`src/rtl/top_level_pkg.sv`:
```
// Shared constants and window-indexing helpers for the 3x3 binary convolution engine.
package top_level_pkg;

  localparam int COEF_W = 16;
  localparam int OUT_W  = 20;

  // Sharpen kernel, row-major, index 0 is top-left and 4 is the centre tap.
  localparam logic signed [COEF_W-1:0] KERNEL_DEFAULT [9] = '{
    16'sd0, -16'sd1, 16'sd0,
    -16'sd1, 16'sd5, -16'sd1,
    16'sd0, -16'sd1, 16'sd0
  };

  function automatic logic pix_in_win(input int r, input int c);
    return (r >= 0) && (r < 3) && (c >= 0) && (c < 3);
  endfunction

  // p(r,c) lives at X[8-(3r+c)]; only meaningful when pix_in_win(r,c) holds.
  function automatic logic [3:0] pix_idx(input int r, input int c);
    return 4'(8 - (3 * r + c));
  endfunction

endpackage

```
`src/rtl/top_level_conv_tap_sum.sv`:
```
// Combinational 3x3 correlation sum for one output position (R,C) of a binary window.
module conv_tap_sum
  import top_level_pkg::*;
#(
  parameter int R  = 0,
  parameter int C  = 0,
  parameter int CW = COEF_W,
  parameter int OW = OUT_W
) (
  input  logic [8:0]           win,
  input  logic signed [CW-1:0] kernel [9],
  output logic signed [OW-1:0] sum
);

  logic signed [OW-1:0] acc;
  logic signed [CW-1:0] kt;

  // Each pixel simply gates its coefficient; out-of-window neighbours add nothing.
  always_comb begin
    acc = '0;
    kt  = '0;
    for (int dr = -1; dr <= 1; dr++) begin
      for (int dc = -1; dc <= 1; dc++) begin
        kt = kernel[4'((dr + 1) * 3 + (dc + 1))];
        if (pix_in_win(R + dr, C + dc) && win[pix_idx(R + dr, C + dc)]) begin
          acc = acc + {{(OW - CW){kt[CW-1]}}, kt};
        end
      end
    end
  end

  assign sum = acc;

endmodule

```
`src/rtl/top_level.sv`:
```
// Registered 3x3 binary-image convolution: nine zero-padded "same" sums, one-cycle latency.
module top_level
  import top_level_pkg::KERNEL_DEFAULT;
#(
  parameter int COEF_W = top_level_pkg::COEF_W,
  parameter int OUT_W  = top_level_pkg::OUT_W,
  parameter logic signed [COEF_W-1:0] K0 = COEF_W'(KERNEL_DEFAULT[0]),
  parameter logic signed [COEF_W-1:0] K1 = COEF_W'(KERNEL_DEFAULT[1]),
  parameter logic signed [COEF_W-1:0] K2 = COEF_W'(KERNEL_DEFAULT[2]),
  parameter logic signed [COEF_W-1:0] K3 = COEF_W'(KERNEL_DEFAULT[3]),
  parameter logic signed [COEF_W-1:0] K4 = COEF_W'(KERNEL_DEFAULT[4]),
  parameter logic signed [COEF_W-1:0] K5 = COEF_W'(KERNEL_DEFAULT[5]),
  parameter logic signed [COEF_W-1:0] K6 = COEF_W'(KERNEL_DEFAULT[6]),
  parameter logic signed [COEF_W-1:0] K7 = COEF_W'(KERNEL_DEFAULT[7]),
  parameter logic signed [COEF_W-1:0] K8 = COEF_W'(KERNEL_DEFAULT[8])
) (
  input  logic                    clk,
  input  logic                    rst,
  input  logic                    in_valid,
  input  logic [8:0]              X,
  output logic                    out_valid,
  output logic signed [OUT_W-1:0] output_0,
  output logic signed [OUT_W-1:0] output_1,
  output logic signed [OUT_W-1:0] output_2,
  output logic signed [OUT_W-1:0] output_3,
  output logic signed [OUT_W-1:0] output_4,
  output logic signed [OUT_W-1:0] output_5,
  output logic signed [OUT_W-1:0] output_6,
  output logic signed [OUT_W-1:0] output_7,
  output logic signed [OUT_W-1:0] output_8
);

  logic signed [COEF_W-1:0] kern [9];
  logic signed [OUT_W-1:0]  sums [9];
  logic signed [OUT_W-1:0]  res  [9];

  assign kern[0] = K0;
  assign kern[1] = K1;
  assign kern[2] = K2;
  assign kern[3] = K3;
  assign kern[4] = K4;
  assign kern[5] = K5;
  assign kern[6] = K6;
  assign kern[7] = K7;
  assign kern[8] = K8;

  for (genvar i = 0; i < 9; i++) begin : g_tap
    conv_tap_sum #(
      .R (i / 3),
      .C (i % 3),
      .CW(COEF_W),
      .OW(OUT_W)
    ) u_tap (
      .win   (X),
      .kernel(kern),
      .sum   (sums[i])
    );
  end

  // Results hold while idle; only out_valid drops.
  always_ff @(posedge clk) begin
    if (rst) begin
      out_valid <= 1'b0;
      for (int i = 0; i < 9; i++) res[i] <= '0;
    end else if (in_valid) begin
      out_valid <= 1'b1;
      for (int i = 0; i < 9; i++) res[i] <= sums[i];
    end else begin
      out_valid <= 1'b0;
    end
  end

  assign output_0 = res[0];
  assign output_1 = res[1];
  assign output_2 = res[2];
  assign output_3 = res[3];
  assign output_4 = res[4];
  assign output_5 = res[5];
  assign output_6 = res[6];
  assign output_7 = res[7];
  assign output_8 = res[8];

endmodule

```
`config.mk`:
```
export PLATFORM = ihp-sg13g2
export DESIGN_NAME = top_level
export DESIGN_NICKNAME = d
export VERILOG_FILES = /design/src/rtl/top_level_pkg.sv /design/src/rtl/top_level_conv_tap_sum.sv /design/src/rtl/top_level.sv
export SDC_FILE = /design/constraint.sdc
export NUM_CORES = 1
export LEC_CHECK = 0
export BUFFER_PORTS_ARGS = -buffer_cell sg13g2_buf_1
export CORE_MARGIN = 30
export CORE_UTILIZATION = 40
export CTS_CLUSTER_DIAMETER = 120
export CTS_CLUSTER_SIZE = 6
export DETAILED_ROUTE_END_ITERATION = 6
export GPL_TIMING_DRIVEN = 0
export PLACE_DENSITY = 0.76
export SYNTH_ARGS = -nofsm -noshare
export SYNTH_HDL_FRONTEND = slang
export SYNTH_SLANG_ARGS = --single-unit
```
`constraint.sdc`:
```
create_clock -name clk -period 1.7 [get_ports clk]
set_input_delay 0.17 -clock clk [delete_from_list [all_inputs] [get_ports clk]]
set_output_delay 0.17 -clock clk [all_outputs]
set_load 0.01 [all_outputs]
```
Yosys cells after proc, flatten, opt, wreduce, memory -nomap -nowiden:

Memory sizes are Yosys's and may differ from the RTL's.
Index checks and enable logic that the tools add are counted.

* logic and storage cells: 83
* RAM bits: 180
* memories: 1
* register bits after elaboration: 1

* add/subtract/negate cells: 23
* bitwise logic cells: 9
* multiplexer cells: 49

Memory list
* res: depth 9, bits a word 20, read ports 9, clocked after Yosys merged registers in 0, wr ports 9, line top_level.sv:35 `logic signed [OUT_W-1:0] res [9];`

Operators with widths (count)
* 2-to-1 mux 20 bit: 43
* adder 20 bit (second input constant): 16
* adder 20 x 3 -> 20 bit (second input constant): 7
* bitwise OR 1 bit: 9
* 2-to-1 mux 1 bit: 5
* 2-to-1 mux 3 bit: 1

Logic depth before layout (Yosys ltp):

Gate-level depths: netlist of run 1.

* depth after elaboration: 11
* gate-level depth with buffers: 7

Modules after synthesis:

Synthesis of run 1 repeated with hierarchy kept, for this count alone.

* cell total of the unflattened synthesis: 10469
* area total of the unflattened synthesis: 113708.4 um^2

Modules (own cells, without submodules)
* conv_tap_sum (g_tap[5].u_tap ...): area each 13587.3 um^2, times used 2, cells an instance 1357, sequential area each 0.0 um^2
* conv_tap_sum (g_tap[4].u_tap): area each 22842.0 um^2, times used 1, cells an instance 2202, sequential area each 0.0 um^2
* conv_tap_sum (g_tap[1].u_tap ...): area each 11302.9 um^2, times used 2, cells an instance 1083, sequential area each 0.0 um^2
* conv_tap_sum (g_tap[2].u_tap ...): area each 6875.8 um^2, times used 3, cells an instance 696, sequential area each 0.0 um^2
* top_level: area each 15251.8 um^2, times used 1, cells an instance 784, sequential area each 8867.0 um^2
* conv_tap_sum (g_tap[0].u_tap): area each 5206.8 um^2, times used 1, cells an instance 515, sequential area each 0.0 um^2

Least setup slack after synthesis of run 1:

OpenSTA, ideal clock, no wires.

* kind: input to register
* start: input port X[7]
* end: memory res[4][1], in the netlist res[0][81]
* buffers on the path: 1
* stages on the path: 5
* required time: 1.583 ns
* library setup time: 0.117 ns
* data arrival time: 0.690 ns
* setup slack: 0.893 ns
* cell sequence: buf_8 nand2b_2 a21o_1 a221oi_1 a21o_1

RTL lines
* start: declaration: line top_level.sv:20 `input logic [8:0] X,`
* end: declaration: line top_level.sv:35

==> results.toml, run 1 <==
[worst_setup_path]
cp-end-kind = "output pin"
cp.required_ns = 1.53
path_buf_inv = 5
crit_family = "buffers and inverters"
reg2reg_depth = 4
worstPathMaxFanout = 8
critPathLaunchType = "flop"
ff2ff_setup_slack_ns = 1.09
crit_top_cell = "buf_1"
critPathArrivalTime_ns = 1.00
cpMaxStageDelayCell = "dfrbpq_1"
rr_startpoint = "res[0][159]"
reg2reg_to = "res[0][159]"
crit_path_cell_trace = "buf_1 > buf_1 > buf_1 > buf_1 > buf_1"
slowest_delay_ns = 0.17
critPathKind = "reg2out"

[clocking]
clock_latency_ns = 0.22
cts_made_buffers = 9
clkSlewWorstSetupHoldPaths_ns = 0.04
cts-htree-levels = 3
cts-resized-gates = 0
cts_buffer_depth = 2
cts_tree = "built"
postCtsHoldBufs = 0
cts_sinks = 37
clockRootBuffer = "buf_4"
post-cts-setup-buffers = 0

[grt]
grt_first_pass_wirelength_mm = 23.8
grt.total_usage_pct = 7.26
grt_overflow = 0
grt_antenna_before_repair = 0
grt_max_degree = 9
grt_pass1_vias = 2991

[placed_design]
dp_hpwl_mm = 14.9
portBuffers = 185
place_area_um2 = 7060
place_congestion = 0.633

[routing]
vias_per_cell = 4.47
wl_metal3_mm = 7.65
dr.pass1.iters = 4
post-route-drc-count = 0
ant_nets = 0
wl_metal4_um = 347
drt_iter0_markers = 165
wl_metal2_mm = 8.68
wl_mm = 16.7
wl_per_cell_um = 24.0
vias = 3108

[floorplan]
tap_cells = 0
row_count = 29
start_util_pct = 41.4
die_w_um = 173
die_area_um2 = 30000
io_pins = 193
coreArea_um2 = 12400
die-height_um = 173

[finish]
drive_above_1_share_pct = 4.60
seq_area_um2 = 1810
n_antenna_cell = 0
area_growth_pct = 40.9
num-fill-cells = 751
final_area_um2 = 7210
multi_input_area_um2 = 1860
nets = 706

[sta]
clock-skew-final_ns = 0
setup_violations = 0
max_freq_mhz = 855
drv_fanout = 0
setup_tns_ns = 0
tightest_slew_ns = 0.213
hold_viol = 0
period_share_pct = 68.8
relSlewSlack_pct = 91.5
drv_slew = 0
period_needed_ns = 1.17
rsz0062_at_grt = "no"

[synth]
ys_warn_count = 1
syn_area_per_cell_um2 = 12.3
synth-compound-area-share_pct = 12.8
ys_seq_elements = 37
yosysSeqAreaShare_pct = 35.4
muxShareOfSynthArea_pct = 0
synthSimpleGateAreaFrac_pct = 18.4
syn-cell-area_um2 = 5120
synthXorXnorAreaFrac_pct = 5.11
synth.distinct_cells = 27
synth_comb_area_leader = "buffers and inverters"
syn_inst = 415

[power]
power_per_cell_area_nw_per_um2 = 305
power.total_mw = 2.20
power_leakage_nw = 354
ir_worst_vdd_uv = 4210

[flow_run]
drv_cap = 0

[hold_path]
worstHoldStart = "rst"
holdPathStages = 2
holdCritPathClass = "in2reg"
whs_endpoint = "res[0][162]"

[run_status]
outcome = "finished, final reports clean"
cell usage after synthesis (all sizes together):
library cell	instances	share of area (%)
a221oi	5	1.4
inv	10	1.2
buf	169	27
a21o	5	1.2
nor3	7	1.2
nand3	14	2.5
nor2b	24	4.3
tiehi	1	0.14
nand2b	5	0.99
o21ai	24	4.3
nand2	26	3.7
and2	5	0.89
nor2	28	4.0
or2	1	0.18
a22oi	1	0.21
dfrbpq	37	35
xor2	3	0.85
or3	1	0.25
a21oi	32	5.7
nand3b	2	0.50
xnor2	15	4.3
registers in the layout, indices dropped and copies added (netlist names):
name / cells
res: 36
out_valid: 1
power breakdown:
part           internal (mW)  switching [mW]
Sequential              1.25          0.0158
Clock                  0.199           0.198
Combinational          0.228           0.312
area by class of cell:
cell class / count / area share [%]
Buffer: 169 / 19.1
Sequential cell: 37 / 25.1
Inverter: 10 / 0.831
Clock buffer: 9 / 1.81
Timing Repair Buffer: 232 / 23.4
Multi-Input combinational cell: 198 / 25.8
Tie cell: 37 / 3.73
Clock inverter: 3 / 0.227
layout by cell type (no fill, tap or decap), drive strengths merged:
| cell | count |
|---|---|
| o21ai | 24 |
| and2 | 5 |
| dfrbpq | 37 |
| nand3 | 14 |
| xnor2 | 15 |
| nor3 | 7 |
| nand2 | 26 |
| nor2 | 28 |
| or3 | 1 |
| buf | 410 |
| inv | 13 |
| tiehi | 37 |
| a22oi | 1 |
| or2 | 1 |
| a21oi | 32 |
| a221oi | 5 |
| xor2 | 3 |
| nand2b | 5 |
| a21o | 5 |
| nand3b | 2 |
| nor2b | 24 |
kinds of logic after synthesis:
logic type	count (synthesis)
buf+inv	179
compound gates	67
simple gates	113
flops	37
other cells	1
xor+xnor	18
metal layers:
| layer | GRT usage, % | up-vias | share of wire, % |
|---|---|---|---|
| Metal5 | 0 | - | 0 |
| Metal4 | 0.320 | 0 | 2.1 |
| Metal3 | 12.2 | 50 | 46 |
| Metal2 | 17.1 | 1322 | 52 |
| Metal1 | - | 1736 | - |
through the flow:
step | worst slack (ns) | util (%) | hold WS [ns] | cells
detailed placement | 0.534 | 57.1 | 0.279 | 683
finish | 0.530 | 58.3 | 0.0822 | 695
floorplan | 0.893 | - | 0.285 | 451
global placement | 0.695 | 54.4 | 0.271 | 636
global route | 0.398 | 58.3 | 0.0606 | 695
CTS | 0.502 | 58.3 | 0.0742 | 695
worst max path at each step:
stage                        endpoint  depth (start not counted)  startpoint  slack, ns
after CTS                 output_0[8]                          5  res[0][19]       0.50
after floorplan            res[0][81]                          5        X[7]       0.89
after global routing      output_0[8]                          5  res[0][19]       0.40
after global placement    res[0][141]                          6        X[1]       0.70
final                     output_0[4]                          5  res[0][19]       0.53
after detailed placement  res[0][178]                          7    in_valid       0.53
Note: power is estimated with default switching activity, not from simulation.
==> run 2, diff against run 1 <==
==> constraint.sdc (replaced) <==
create_clock -name clk -period 1.09 [get_ports clk]
set_input_delay 0.109 -clock clk [delete_from_list [all_inputs] [get_ports clk]]
set_output_delay 0.109 -clock clk [all_outputs]
set_load 0.01 [all_outputs]
==> results.toml, run 2 (synthesized netlist as in run 1, its figures left out) <==
[run_status]
outcome = "finished, final reports clean"

[finish]
multi_input_area_um2 = 1860
final_area_um2 = 7260
layout_common_cells = "362 x buf_1, 37 x tiehi, 36 x dfrbpq_1, 32 x a21oi_1, 28 x nor2_1"
final_common_cell = "buf_1"
largest_reg_flops = 36
drive_above_1_share_pct = 6.66
regMostFlops = "res"
n_antenna_cell = 0
nets = 702
num-fill-cells = 749
area_growth_pct = 42.0
seq_area_um2 = 1810
largestRegisters = "res (36), out_valid (1)"
fin_cells = 691

[sta]
max_freq_mhz = 997
period_share_pct = 92.0
setup_violations = 0
tightest_slew_ns = 0.213
hold_viol = 0
drv_fanout = 0
drv_slew = 0
setup_slack_ns = 0.0874
setup_tns_ns = 0
clock-skew-final_ns = 0
period_needed_ns = 1.00
relSlewSlack_pct = 91.5

[routing]
post-route-drc-count = 0
vias_per_cell = 4.49
wl_per_cell_um = 24.3
wl_metal4_um = 285
vias = 3105
dr.pass1.iters = 4
wl_metal2_mm = 8.75
drt_iter0_markers = 167
wl_metal3_mm = 7.73
ant_nets = 0
wl_mm = 16.8

[worst_setup_path]
critPathLaunchType = "flop"
critPathKind = "reg2out"
cpMaxStageDelayCell = "dfrbpq_1"
ff2ff_setup_slack_ns = 0.51
crit_family = "buffers and inverters"
crit_path_cell_trace = "buf_2 > buf_2 > buf_4 > buf_1 > buf_1"
worstPathMaxFanout = 8
path_buf_inv = 5
slowest_delay_ns = 0.17
critPathArrivalTime_ns = 0.89
cp-end-kind = "output pin"
cp.required_ns = 0.98

[floorplan]
die_w_um = 173
row_count = 29
die_area_um2 = 30000
die-height_um = 173
coreArea_um2 = 12400
tap_cells = 0
start_util_pct = 41.4
io_pins = 193

[clocking]
post-cts-setup-buffers = 0
cts-htree-levels = 3
cts_sinks = 37
clock_latency_ns = 0.22
cts_made_buffers = 9
clockRootBuffer = "buf_4"
cts_tree = "built"
cts_buffer_depth = 2
clkSlewWorstSetupHoldPaths_ns = 0.04

[power]
combPwrFrac_pct = 24.7
p_sw_uw = 825
swShare_pct = 23.9
power_leakage_nw = 353
seq_power_share_pct = 57.4
power_per_cell_area_nw_per_um2 = 475
internal_power_mw = 2.63
ir_worst_vdd_uv = 6560
pwr-share-clk_pct = 18.0

[placed_design]
dp_cells = 683
post-place-ws_ns = -0.0150
dp_hpwl_mm = 14.9
place_congestion = 0.633
portBuffers = 185
place_area_um2 = 7060

[grt]
grt_antenna_before_repair = 0
grt_first_pass_wirelength_mm = 23.9
grt_overflow = 0
grt.total_usage_pct = 7.30
grt_pass1_vias = 3009
grt_max_degree = 9

[hold_path]
holdCritPathClass = "in2reg"

[flow_run]
drv_cap = 0
run 2: tightest hold or removal path: stages:
cell	delay [ns]
buf_4	0.08
buf_1	0.09
nor2_1	0.04
run 2: what timing repair did:
item	CTS	global route
gates resized for setup	8	10
hold buffers	0	1
cloned	0	0
endpoints found under the setup margin	46	52
hold endpoints to repair	0	1
run 2: worst paths after layout:
check              startpoint  cells after the start     endpoint
setup / recovery   res[0][19]                      5  output_0[8]
setup reg to reg  res[0][159]                      3  res[0][159]
hold reg to reg   res[0][101]                      2  res[0][101]
hold / removal            rst                      3  res[0][129]
run 2: cell type report:
type,instances,share of cell area [%]
Buffer,169,19.0
Timing Repair Buffer,228,23.9
Tie cell,37,3.70
Inverter,10,0.824
Sequential cell,37,25.0
Clock buffer,9,1.80
Clock inverter,3,0.225
Multi-Input combinational cell,198,25.6
run 2: layer usage:
metal / vias to the layer above / track usage (%) / part of all wire, %
Metal1: 1727 / - / -
Metal2: 1335 / 17.2 / 52
Metal3: 43 / 12.2 / 46
Metal4: 0 / 0.320 / 1.7
Metal5: - / 0 / 0
run 2: power by group through the flow:
stage	logic, mW	clock network [mW]	registers [mW]
floorplan	0.452	0	2.03
global placement	0.763	0	2.02
detailed placement	0.847	0	1.99
CTS	0.853	0.640	1.97
global route	0.933	0.691	1.99
finish	0.852	0.620	1.98
run 2: through the flow:
step                hold slack, ns  util [%]  power, mW
floorplan                    0.246         -       2.49
global placement             0.257      54.4       2.78
detailed placement           0.261      57.1       2.84
CTS                         0.0132      58.4       3.47
global route                 0.111      58.7       3.61
finish                       0.120      58.7       3.45
